## src/rtl/wb_arbiter_pkg.sv

```systemverilog
// wb_arbiter_pkg: shared FSM state encoding and grant indices for the two-master Wishbone arbiter
package wb_arbiter_pkg;
    typedef enum logic [1:0] {IDLE, GRANT0, GRANT1} state_t;
    localparam logic GRANT_M0 = 1'b0;
    localparam logic GRANT_M1 = 1'b1;
endpackage

```

## src/rtl/wb_watchdog.sv

```systemverilog
// wb_watchdog: per-access stall counter that raises a one-cycle err pulse when the slave never answers
// Ports: clk_i/rst_i clock and async reset; en_i counts a stalled strobe cycle; clr_i restarts the count;
//        term_i slave termination present this cycle; err_o single-cycle timeout pulse.
module wb_watchdog #(
    parameter int TIMEOUT_CYCLES = 255,
    parameter int TIMEOUT_WIDTH  = 8
) (
    input  logic clk_i,
    input  logic rst_i,
    input  logic en_i,
    input  logic clr_i,
    input  logic term_i,
    output logic err_o
);
    localparam bit                     ENABLED = TIMEOUT_CYCLES != 0;
    localparam logic [TIMEOUT_WIDTH-1:0] LIMIT = TIMEOUT_WIDTH'(TIMEOUT_CYCLES);
    logic [TIMEOUT_WIDTH-1:0] cnt;
    // A slave termination in the timeout cycle wins over the local err.
    assign err_o = ENABLED && en_i && !term_i && cnt == LIMIT;
    always_ff @(posedge clk_i or posedge rst_i) begin
        if (rst_i)
            cnt <= '0;
        else if (clr_i || term_i || !en_i || err_o || !ENABLED)
            cnt <= '0;
        else
            cnt <= cnt + TIMEOUT_WIDTH'(1);
    end
endmodule

```

## src/rtl/wb_arbiter_2m.sv

```systemverilog
// wb_arbiter_2m: two-master Wishbone classic arbiter with round-robin grant, cyc-long bus lock and watchdog
// Ports: clk_i/rst_i clock and async reset; m0_*/m1_* master buses (cyc/stb/we/adr/dat in, ack/err/rty/dat out);
//        s_* slave bus (cyc/stb/we/adr/dat out, ack/err/rty/dat in).
module wb_arbiter_2m
    import wb_arbiter_pkg::*;
#(
    parameter int ADDR_WIDTH     = 24,
    parameter int DATA_WIDTH     = 8,
    parameter int TIMEOUT_CYCLES = 255,
    parameter int TIMEOUT_WIDTH  = 8
) (
    input  logic                  clk_i,
    input  logic                  rst_i,
    input  logic                  m0_cyc_i,
    input  logic                  m0_stb_i,
    input  logic                  m0_we_i,
    input  logic [ADDR_WIDTH-1:0] m0_adr_i,
    input  logic [DATA_WIDTH-1:0] m0_dat_i,
    output logic                  m0_ack_o,
    output logic                  m0_err_o,
    output logic                  m0_rty_o,
    output logic [DATA_WIDTH-1:0] m0_dat_o,
    input  logic                  m1_cyc_i,
    input  logic                  m1_stb_i,
    input  logic                  m1_we_i,
    input  logic [ADDR_WIDTH-1:0] m1_adr_i,
    input  logic [DATA_WIDTH-1:0] m1_dat_i,
    output logic                  m1_ack_o,
    output logic                  m1_err_o,
    output logic                  m1_rty_o,
    output logic [DATA_WIDTH-1:0] m1_dat_o,
    output logic                  s_cyc_o,
    output logic                  s_stb_o,
    output logic                  s_we_o,
    output logic [ADDR_WIDTH-1:0] s_adr_o,
    output logic [DATA_WIDTH-1:0] s_dat_o,
    input  logic                  s_ack_i,
    input  logic                  s_err_i,
    input  logic                  s_rty_i,
    input  logic [DATA_WIDTH-1:0] s_dat_i
);
    state_t state, state_nx;
    logic   last_grant, last_nx;
    logic   g0, g1, wd_en, wd_clr, wd_err, term;
    always_ff @(posedge clk_i or posedge rst_i) begin
        if (rst_i) begin
            state      <= IDLE;
            last_grant <= GRANT_M1;
        end else begin
            state      <= state_nx;
            last_grant <= last_nx;
        end
    end
    // The owner keeps the bus for its whole cyc; a waiting master takes over with no idle cycle.
    always_comb begin
        last_nx  = (state == GRANT0 && !m0_cyc_i) ? GRANT_M0 :
                   (state == GRANT1 && !m1_cyc_i) ? GRANT_M1 : last_grant;
        state_nx = state == GRANT0 ? (m0_cyc_i ? GRANT0 : m1_cyc_i ? GRANT1 : IDLE) :
                   state == GRANT1 ? (m1_cyc_i ? GRANT1 : m0_cyc_i ? GRANT0 : IDLE) :
                   (m0_cyc_i && m1_cyc_i) ? (last_grant == GRANT_M1 ? GRANT0 : GRANT1) :
                   m0_cyc_i ? GRANT0 : m1_cyc_i ? GRANT1 : IDLE;
    end
    always_comb begin
        g0       = state == GRANT0;
        g1       = state == GRANT1;
        s_cyc_o  = g0 ? m0_cyc_i : g1 & m1_cyc_i;
        s_stb_o  = g0 ? m0_stb_i : g1 & m1_stb_i;
        s_we_o   = g0 ? m0_we_i  : g1 & m1_we_i;
        s_adr_o  = g0 ? m0_adr_i : g1 ? m1_adr_i : '0;
        s_dat_o  = g0 ? m0_dat_i : g1 ? m1_dat_i : '0;
        m0_ack_o = g0 & s_ack_i;
        m0_err_o = g0 & (s_err_i | wd_err);
        m0_rty_o = g0 & s_rty_i;
        m1_ack_o = g1 & s_ack_i;
        m1_err_o = g1 & (s_err_i | wd_err);
        m1_rty_o = g1 & s_rty_i;
        m0_dat_o = s_dat_i;
        m1_dat_o = s_dat_i;
    end
    assign term   = s_ack_i | s_err_i | s_rty_i;
    assign wd_en  = (state != IDLE) & s_stb_o;
    assign wd_clr = state_nx != state;
    wb_watchdog #(
        .TIMEOUT_CYCLES(TIMEOUT_CYCLES),
        .TIMEOUT_WIDTH (TIMEOUT_WIDTH)
    ) u_wd (
        .clk_i (clk_i),
        .rst_i (rst_i),
        .en_i  (wd_en),
        .clr_i (wd_clr),
        .term_i(term),
        .err_o (wd_err)
    );
endmodule

```

## config.mk

```make
export PLATFORM = ihp-sg13g2
export DESIGN_NAME = wb_arbiter_2m
export DESIGN_NICKNAME = d
export VERILOG_FILES = /design/src/rtl/wb_arbiter_pkg.sv /design/src/rtl/wb_watchdog.sv /design/src/rtl/wb_arbiter_2m.sv
export SDC_FILE = /design/constraint.sdc
export NUM_CORES = 1
export LEC_CHECK = 0
export ABC_AREA = 1
export BUFFER_PORTS_ARGS = -buffer_cell sg13g2_buf_1
export CAP_MARGIN = 15
export CELL_PAD_IN_SITES_DETAIL_PLACEMENT = 1
export CELL_PAD_IN_SITES_GLOBAL_PLACEMENT = 1
export CORE_UTILIZATION = 25
export DETAILED_ROUTE_END_ITERATION = 7
export GPL_ROUTABILITY_DRIVEN = 0
export GPL_TIMING_DRIVEN = 0
export PLACE_DENSITY_LB_ADDON = 0.1
export SETUP_SLACK_MARGIN = 0.02
export SLEW_MARGIN = 20
export SYNTH_ARGS = -nofsm -noshare
export SYNTH_HDL_FRONTEND = slang
export SYNTH_SLANG_ARGS = --single-unit
```

## constraint.sdc

```tcl
create_clock -name clk_i -period 1.8 [get_ports clk_i]
set_input_delay 0 -clock clk_i [delete_from_list [all_inputs] [get_ports clk_i]]
set_output_delay 0 -clock clk_i [all_outputs]
set_load 0.02 [all_outputs]
```

==> results of run 1 <==
cells in the final DEF (no fill, tap or decap), drive strengths merged:
cell and n:
nor3 3, inv 47, dfrbpq 11, nor2b 2, buf 167, a21oi 5, nand2b 3, o21ai 38
nand2 41, nor2 16, xnor2 3, nand3 4
final cells by class:
type / count / share of cell area [%]
flip-flops and latches: 11 / 17.7
inverters: 46 / 8.35
multi-input cells: 115 / 32.6
plain buffers: 24 / 6.32
repair buffers: 140 / 33.4
clock buffers: 3 / 1.43
clock inverters: 1 / 0.179
registers in the layout, indices dropped and copies added, names as in the netlist:
register and cells:
last_grant 1, state 2, u_wd.cnt 8
per-stage QoR:
step	setup WS [ps]	utilization (%)
floorplan	868	-
global placement	675	38.1
detailed placement	489	39.0
CTS	348	39.6
global route	200	39.6
finish	373	39.6
worst paths after layout:
path / end / cells past startpoint / start
min in group asynchronous: u_wd.cnt[6]$_DFF_PP0_ / 2 / rst_i
hold reg to reg: u_wd.cnt[0]$_DFF_PP0_ / 1 / u_wd.cnt[0]$_DFF_PP0_
hold / removal: last_grant$_DFFE_PP1P_ / 2 / m0_cyc_i
setup reg to reg: u_wd.cnt[0]$_DFF_PP0_ / 9 / state[0]$_DFF_PP0_
setup / recovery: s_dat_o[2] / 9 / state[1]$_DFF_PP0_
max in group asynchronous: u_wd.cnt[3]$_DFF_PP0_ / 3 / rst_i
where the power goes:
part / switching, mW / internal, mW
combinational: 0.191 / 0.105
clock: 0.0514 / 0.0629
sequential: 0.00410 / 0.342
logic make-up after synthesis:
group	synth area share, %
DFF	27.2
AOI/OAI and AO/OA	20.0
buffers and inverters	22.6
xor gates and xnor gates	2.20
and+or+nand+nor	28.0
metal layers:
metal / vias to the layer above / global-route usage [%]
Metal5: - / 0
Metal4: 0 / 0
Metal3: 4 / 11.1
Metal2: 696 / 16.4
Metal1: 870 / -
==> impl_results.md, run 1 <==
* CTS resizes at 0
* Seq cells post-synth at 11
* Die ar. at 15400 µm²
* Finished Cell Area at 3040 µm²
* DR pass1 iterations at 4
* Cell family with most CP delay: buffers and inverters
* Fin Clk Skew at 2.29 ps
* Port Buf Inserts at 131
* FF/Latch Area at 539 µm²
* Synth Warn # at 1
* Worst path cell trace: inv_2 -> nor2_1 -> inv_1 -> buf_2 -> buf_1 -> buf_1 -> buf_1 -> o21ai_1 -> buf_1
* Worst Tran Pin Value at 253 ps
* Vias at 1570
* Final HPWL DP at 7370 µm
* Synthesized area at 1980 µm²
* Reg-to-reg slack, setup at 510 ps
* # clock sinks at 11
* Max-cap check violation count at 0
* Max Clk Rate at 701 MHz
* Largest cells by area after synthesis: dfrbpq_1 (27%), o21ai_1 (17%), nand2_1 (14%), inv_1 (12%), buf_1 (8.1%)
* Multi-input gate area at 992 µm²
* Pins over their fanout limit at 0
* Well Taps at 0
* Routed Metal4 length at 6 µm
* Worst vdd ir at 2520 µV
* DRT iter0 DRCs at 74
* Sequential area share after synthesis at 27.2%
* Routed wl Metal3 at 3740 µm
* Crit-path most repeated cell: buf_1
* H-tree Lvls at 1
* Mapped Cells at 196
* Routed Metal2 length at 4190 µm
* RSZ-0062 raised after global routing: no
* Clk pin slew, worst setup/hold paths at 40 ps
* Row count at 23
* Final hold slack at 30.9 ps
* Synth cell types at 19
* Cell Count Post-Placement at 336
* Yosys top cell by area: dfrbpq_1
* Initial antenna violation count at 0
* Ant. Diodes at 0
* Total track usage at 6.72%
* Post-CTS Setup Inserts at 0
* CTS Hold Bufs at 0
* Critical Path AT at 1430 ps
* Commonest cells post-synth: inv_1 (44), nand2_1 (38), o21ai_1 (38)
* CP Class: reg2out
* CTS tree: built
* Post-DR wirelength/cell at 23.4 µm
* Core ar. at 7680 µm²
* Final-layout fill cell count at 682
* Post-Place Cell Area at 2990 µm²
* Tot Pwr at 0.756 mW
* Fraction of layout cells with a size suffix above 1 at 4.41%
* Leak Pwr at 257 nW
* Relative slew slack at 89.9%
* DRC at 0
* HP Class: in2reg
* Total wire length at 7940 µm
* Tcrit/Tclk final at 79.3%
* Vias in the first global route at 1681
* Min Tclk post-route at 1430 ps
* Final Max Slew Viols at 0
* Dominant synthesized flop cell: dfrbpq_1
* DR top layer: Metal4
* Worst EP required at 1800 ps
* Initial Utilization at 25.8%
* Area grow syn2layout at 53.9%
* Accumulated negative setup slack at 0 ps
* Slowest cell on the critical path: dfrbpq_1
* Avg Inst Size Synth at 10.1 µm²
* Top cell type's share of synthesized area at 27.2%
* Final setup fails at 0
* Final cell count without fillers at 340
* Vias/cell at 4.62
* Routed Antenna Nets at 0
* PwrDens at 248 nW/µm²
* Die X at 124 µm
* CP Launch Type: flip-flop
* Global-route wire length before repair at 11800 µm
* Inserted Clock Buffers at 3
* CTS root buf: buf_4
* Clock latency on the worst-skew pair at 170 ps
* CP Max Fanout at 8
* Critical Path End Type: output pin
* Hold Fails Final Rpt at 0
* I/O Pins at 140
* CTS Buffer Depth at 2
* Final nets at 424
* Buf/Inv on CP at 7
* Crit-path max cell delay at 200 ps
* DIE HEIGHT at 124 µm
* Largest net degree at the start of global routing at 9
* Most frequent cell after synthesis: inv_1
* Syn_nets at 279
* Status: finished, final reports clean
* Gr ovfl total at 0
Power figures use the tool's default switching activity.
==> run 2, diff against run 1 <==
CORE_UTILIZATION = 21   (was 25)
clock period = 1.2 ns   (was 1.8 ns; I/O delays follow)
==> run 2 against run 1 <==
Net effect: critical path depth decreased by 2; final cell count rose by 3.5%; count of clock-buffer cells in the layout is the same; critical path type unchanged; critical endpoint is now m1_err_o; largest power group unchanged.
==> impl_results.md, run 2 (synthesized netlist as in run 1, its figures left out) <==
* Status: finished, final reports clean (unchanged)
* Global-route wire length before repair at 11900 µm (was 11800 µm)
* Sequential power share at 43.4% (was 45.8%)
* Metal4 usage at 0% (unchanged)
* Ant. Diodes at 0 (unchanged)
* Worst EP required at 1200 ps (was 1800 ps)
* Max reg flops at 8 (unchanged)
* Relative slew slack at 90.9% (was 89.9%)
* Dpl ws at -84.7 ps (was 489 ps)
* Min Tclk post-route at 1140 ps
* PwrDens at 361 nW/µm² (was 248 nW/µm²)
* Row count at 25 (was 23)
* Die ar. at 17400 µm² (was 15400 µm²)
* HP Class: in2reg (unchanged)
* Tot Pwr at 1.20 mW (was 0.756 mW)
* CP Class: reg2out (unchanged)
* Total wire length at 8240 µm (was 7940 µm)
* Clk pin slew, worst setup/hold paths at 40 ps (about the same)
* H-tree Lvls at 1 (unchanged)
* GR peak layer: Metal2 (unchanged)
* Vias in the first global route at 1675 (was 1681)
* Grt Metal3 use at 9.86% (was 11.1%)
* Final nets at 436 (was 424)
* Fin Clk Skew at 2.23 ps (was 2.29 ps)
* Largest registers: u_wd.cnt x8, state x2, last_grant x1 (unchanged)
* Max Clk Rate at 880 MHz
* Slowest cell on the critical path: dfrbpq_2 (was dfrbpq_1)
* Logic gate share of total power at 42.4% (was 39.1%)
* Total track usage at 6.05% (was 6.72%)
* Vias at 1608 (was 1570)
* CTS Buffer Depth at 2 (unchanged)
* Worst vdd ir at 3130 µV (was 2520 µV)
* Initial antenna violation count at 0 (unchanged)
* Routed Antenna Nets at 0 (unchanged)
* Initial Utilization at 21.7% (was 25.8%)
* Int Power at 0.827 mW (was 0.509 mW)
* Inserted Clock Buffers at 3 (unchanged)
* Clock power frac at 14.2% (was 15.1%)
* Area grow syn2layout at 68.0% (was 53.9%)
* Leak Pwr at 339 nW (was 257 nW)
* Worst Tran Pin Value at 227 ps (was 253 ps)
* Final Max Slew Viols at 0 (unchanged)
* Hold Fails Final Rpt at 0 (unchanged)
* DIE HEIGHT at 132 µm (was 124 µm)
* Post-DR wirelength/cell at 23.4 µm (about the same)
* Clock latency on the worst-skew pair at 170 ps (about the same)
* Crit-path max cell delay at 200 ps (about the same)
* Well Taps at 0 (unchanged)
* RSZ-0062 raised after global routing: yes (was no)
* CTS tree: built (unchanged)
* Most common cell after layout, fill and taps aside: buf_1 (unchanged)
* # clock sinks at 11 (unchanged)
* DRT iter0 DRCs at 57 (was 74)
* Critical Path End Type: output pin (unchanged)
* Largest register by flop count: u_wd.cnt (unchanged)
* Max-cap check violation count at 0 (unchanged)
* CTS root buf: buf_4 (unchanged)
* Critical Path AT at 1140 ps (was 1430 ps)
* Die X at 132 µm (was 124 µm)
* DRC at 0 (unchanged)
* Gr ovfl total at 0 (unchanged)
* Net Sw Power at 0.373 mW (was 0.246 mW)
* Core ar. at 9120 µm² (was 7680 µm²)
* Sw Ratio at 31.1% (was 32.6%)
* Final setup fails at 0 (unchanged)
* Cell Count Post-Placement at 336 (unchanged)
* Pins over their fanout limit at 0 (unchanged)
* CP Launch Type: flip-flop (unchanged)
* Final cell count without fillers at 352 (was 340)
* Fraction of layout cells with a size suffix above 1 at 18.5% (was 4.41%)
* Grt Metal2 use at 15.0% (was 16.4%)
* CP Max Fanout at 4 (was 8)
* Tcrit/Tclk final at 94.7%
* Final WS setup at 63.2 ps (was 373 ps)
* Port Buf Inserts at 131 (unchanged)
* Vias/cell at 4.57 (was 4.62)
* DR pass1 iterations at 4 (unchanged)
* Worst path cell trace: nand2_2 -> nor3_2 -> nand3_1 -> nor2b_2 -> nand3_1 -> a21oi_1 -> buf_2 (was inv_2 -> nor2_1 -> inv_1 -> buf_2 -> buf_1 -> buf_1 -> buf_1 -> o21ai_1 -> buf_1)
* Largest net degree at the start of global routing at 9 (unchanged)
* Final HPWL DP at 7230 µm (was 7370 µm)
* I/O Pins at 140 (unchanged)
* Most frequent cells in the layout: buf_1 (132), inv_1 (43), o21ai_1 (38) (was buf_1 (162), inv_1 (45), o21ai_1 (38), nand2_1 (38), nor2_1 (16))
* Crit-path most repeated cell: nand3_1 (was buf_1)
[run 2: final cells by class]
type	instances	area, µm²
plain buffers	24	216
fillers	768	5800
clock buffers	3	43.5
multi-input cells	115	1000
inverters	46	258
clock inverters	1	5.44
flip-flops and latches	11	546
repair buffers	152	1250
[run 2: worst paths after layout]
kind / start / end / slack (ps) / cells past startpoint
hold reg to reg: u_wd.cnt[5]$_DFF_PP0_ / u_wd.cnt[5]$_DFF_PP0_ / 300 / 2
setup reg to reg: state[0]$_DFF_PP0_ / u_wd.cnt[2]$_DFF_PP0_ / 110 / 10
min in group asynchronous: rst_i / u_wd.cnt[7]$_DFF_PP0_ / 110 / 2
max in group asynchronous: rst_i / u_wd.cnt[6]$_DFF_PP0_ / 790 / 3
hold / removal: m0_cyc_i / state[0]$_DFF_PP0_ / 40 / 3
setup / recovery: u_wd.cnt[1]$_DFF_PP0_ / m1_err_o / 60 / 7
[run 2: per-stage QoR]
stage	util, %	hold WS (ps)	setup TNS, ps	cell area [µm²]
4_1_cts	35.0	33.4	0	3190
3_5_place_dp	32.8	157	-1250	2990
3_3_place_gp	32.1	157	0	2930
6_report	36.4	42.7	0	3320
5_1_grt	36.4	64.1	-24.3	3320
2_1_floorplan	-	81.5	0	1980
[run 2: critical path, delay by kind of cell (launching register included)]
kind,cells,cell delay [ps]
flops,1,200
compound gates,1,100
simple gates,5,560
buf+inv,1,110
[run 2: what timing repair did]
action / in CTS / in global routing
pin swaps: 5 / 7
cloned: 0 / 0
gates resized for setup: 46 / 14
hold buffers: 0 / 0
endpoints found under the setup margin: 38 / 38
setup buffers: 4 / 8
[run 2: power groups by stage]
stage	combinational [mW]	sequential, mW	clock, mW
2_1_floorplan	0.249	0.523	0
3_3_place_gp	0.426	0.525	0
3_5_place_dp	0.444	0.525	0
4_1_cts	0.488	0.520	0.172
5_1_grt	0.561	0.522	0.184
6_report	0.509	0.521	0.170
[run 2: metal layers]
metal / vias up / wire (µm)
Metal5: - / 0
Metal4: 0 / 66
Metal3: 10 / 3790
Metal2: 703 / 4380
Metal1: 895 / -
==> run 3, diff against run 2 <==
CAP_MARGIN = 30   (was 15)
PLACE_DENSITY = 0.86   (was not set)
PLACE_DENSITY_LB_ADDON = not set   (was 0.1)
==> run 3 against run 2 <==
Net effect: clock skew down 0.58 ps; register-to-register slack about the same; cell area about the same; count of clock-buffer cells in the layout unchanged; sequential cell count unchanged; critical path depth up 1; worst setup slack better by 16 ps; wire length up 2.4%; sequential share of layout area about the same; critical path type unchanged; largest power group unchanged.
==> impl_results.md, run 3 (synthesized netlist as in run 1, its figures left out) <==
* CP Launch Type: flip-flop (unchanged)
* Post-DR wirelength/cell at 24.0 µm (was 23.4 µm)
* Port Buf Inserts at 131 (unchanged)
* Max-cap check violation count at 0 (unchanged)
* Ant. Diodes at 0 (unchanged)
* DIE HEIGHT at 132 µm (unchanged)
* Final HPWL DP at 7490 µm (was 7230 µm)
* CTS tree: built (unchanged)
* Vias in the first global route at 1721 (was 1675)
* Critical Path End Type: output pin (unchanged)
* Total track usage at 6.37% (was 6.05%)
* Worst Tran Pin Value at 235 ps (was 227 ps)
* Worst vdd ir at 2030 µV (was 3130 µV)
* CP Max Fanout at 8 (was 4)
* RSZ-0062 raised after global routing: yes (unchanged)
* CP Class: reg2out (unchanged)
* Gr ovfl total at 0 (unchanged)
* Relative slew slack at 90.6% (was 90.9%)
* # clock sinks at 11 (unchanged)
* Inserted Clock Buffers at 3 (unchanged)
* Hold Fails Final Rpt at 0 (unchanged)
* Final Max Slew Viols at 0 (unchanged)
* Max Clk Rate at 892 MHz (was 880 MHz)
* Min Tclk post-route at 1120 ps (was 1140 ps)
* I/O Pins at 140 (unchanged)
* CTS Buffer Depth at 2 (unchanged)
* Final nets at 436 (unchanged)
* Status: finished, final reports clean (unchanged)
* Fin Clk Skew at 1.65 ps (was 2.23 ps)
* Global-route wire length before repair at 12500 µm (was 11900 µm)
* Layout Utilization at 36.4% (about the same)
* H-tree Lvls at 1 (unchanged)
* Crit path from: state[0]$_DFF_PP0_ (was u_wd.cnt[1]$_DFF_PP0_)
* Largest registers: u_wd.cnt x8, state x2, last_grant x1 (unchanged)
* HP Class: in2reg (unchanged)
* Critical Path AT at 1120 ps (was 1140 ps)
* Total wire length at 8430 µm (was 8240 µm)
* Fraction of layout cells with a size suffix above 1 at 17.0% (was 18.5%)
* CTS root buf: buf_4 (unchanged)
* Vias/cell at 4.63 (was 4.57)
* Most frequent cells in the layout: buf_1 (136), inv_1 (43), o21ai_1 (38), nand2_1 (38), buf_2 (30) (was buf_1 (132), inv_1 (43), o21ai_1 (38))
* Max reg flops at 8 (unchanged)
* Well Taps at 0 (unchanged)
* Initial antenna violation count at 0 (unchanged)
* Clk pin slew, worst setup/hold paths at 40 ps (about the same)
* Tcrit/Tclk final at 93.4% (was 94.7%)
* Leak Pwr at 334 nW (was 339 nW)
* Worst hold start: m0_cyc_i (unchanged)
* Pins over their fanout limit at 0 (unchanged)
* PwrDens at 362 nW/µm² (was 361 nW/µm²)
* Accumulated negative setup slack at 0 ps (unchanged)
* Final setup fails at 0 (unchanged)
* Area grow syn2layout at 67.9% (was 68.0%)
* Clock latency on the worst-skew pair at 170 ps (about the same)
* DRC at 0 (unchanged)
* Die X at 132 µm (unchanged)
* Largest net degree at the start of global routing at 9 (unchanged)
* Worst EP required at 1200 ps (about the same)
* Tot Pwr at 1.20 mW (about the same)
* Largest register by flop count: u_wd.cnt (unchanged)
* Routed Antenna Nets at 0 (unchanged)
* Most common cell after layout, fill and taps aside: buf_1 (unchanged)
* Die ar. at 17400 µm² (unchanged)
* Initial Utilization at 21.7% (unchanged)
* Worst r2r src: state[0]$_DFF_PP0_ (unchanged)
* Core ar. at 9120 µm² (unchanged)
* Vias at 1629 (was 1608)
* Row count at 25 (unchanged)
* DR pass1 iterations at 4 (unchanged)
* DRT iter0 DRCs at 62 (was 57)
[run 3: area by class of cell]
cell class | count | area, µm²
fill | 779 | 5800
inverter | 46 | 258
multi-input combinational | 115 | 996
clock inverter | 1 | 5.44
timing repair buffer | 152 | 1260
buffer | 24 | 212
clock buffer | 3 | 43.5
sequential | 11 | 546
[run 3: critical path: stages (launching register included)]
cell and delay [ps]:
dfrbpq_2 200, nor2b_2 120, buf_8 80, buf_16 70
nand2_2 50, a21oi_2 90, nand3_1 120, a21oi_1 100
buf_2 110
[run 3: routing by layer]
layer	track usage, %	vias up	routed length, µm
Metal1	-	899	-
Metal2	16.9	719	4830
Metal3	9.48	11	3570
Metal4	0	0	39
Metal5	0	-	0
[run 3: where the power goes]
part,switching (mW),internal [mW]
clock network,0.0765,0.0943
registers,0.00671,0.515
logic,0.294,0.217
[run 3: timing repair]
action                                  in CTS  in global routing
hold buffers                                 0                  0
setup buffers                                3                  9
endpoints found under the setup margin      38                 37
gates resized for setup                     44                 12
pin swaps                                    3                 10
[run 3: worst paths after layout]
path / endpoint / slack (ps) / cells past startpoint
max: m0_err_o / 80 / 8
min: last_grant$_DFFE_PP1P_ / 30 / 2
max reg2reg: u_wd.cnt[2]$_DFF_PP0_ / 100 / 10
min reg2reg: last_grant$_DFFE_PP1P_ / 310 / 2
max in group asynchronous: state[0]$_DFF_PP0_ / 790 / 3
min in group asynchronous: u_wd.cnt[4]$_DFF_PP0_ / 100 / 2
[run 3: metrics by stage]
stage	worst slack (ps)	hold WS (ps)	cell area, µm²	instances
2_1_floorplan	268	81.5	1980	196
3_3_place_gp	114	157	2930	327
3_5_place_dp	-145	157	2990	336
4_1_cts	20.4	20.4	3180	343
5_1_grt	-6.96	21.8	3320	352
6_report	79.1	28.1	3320	352
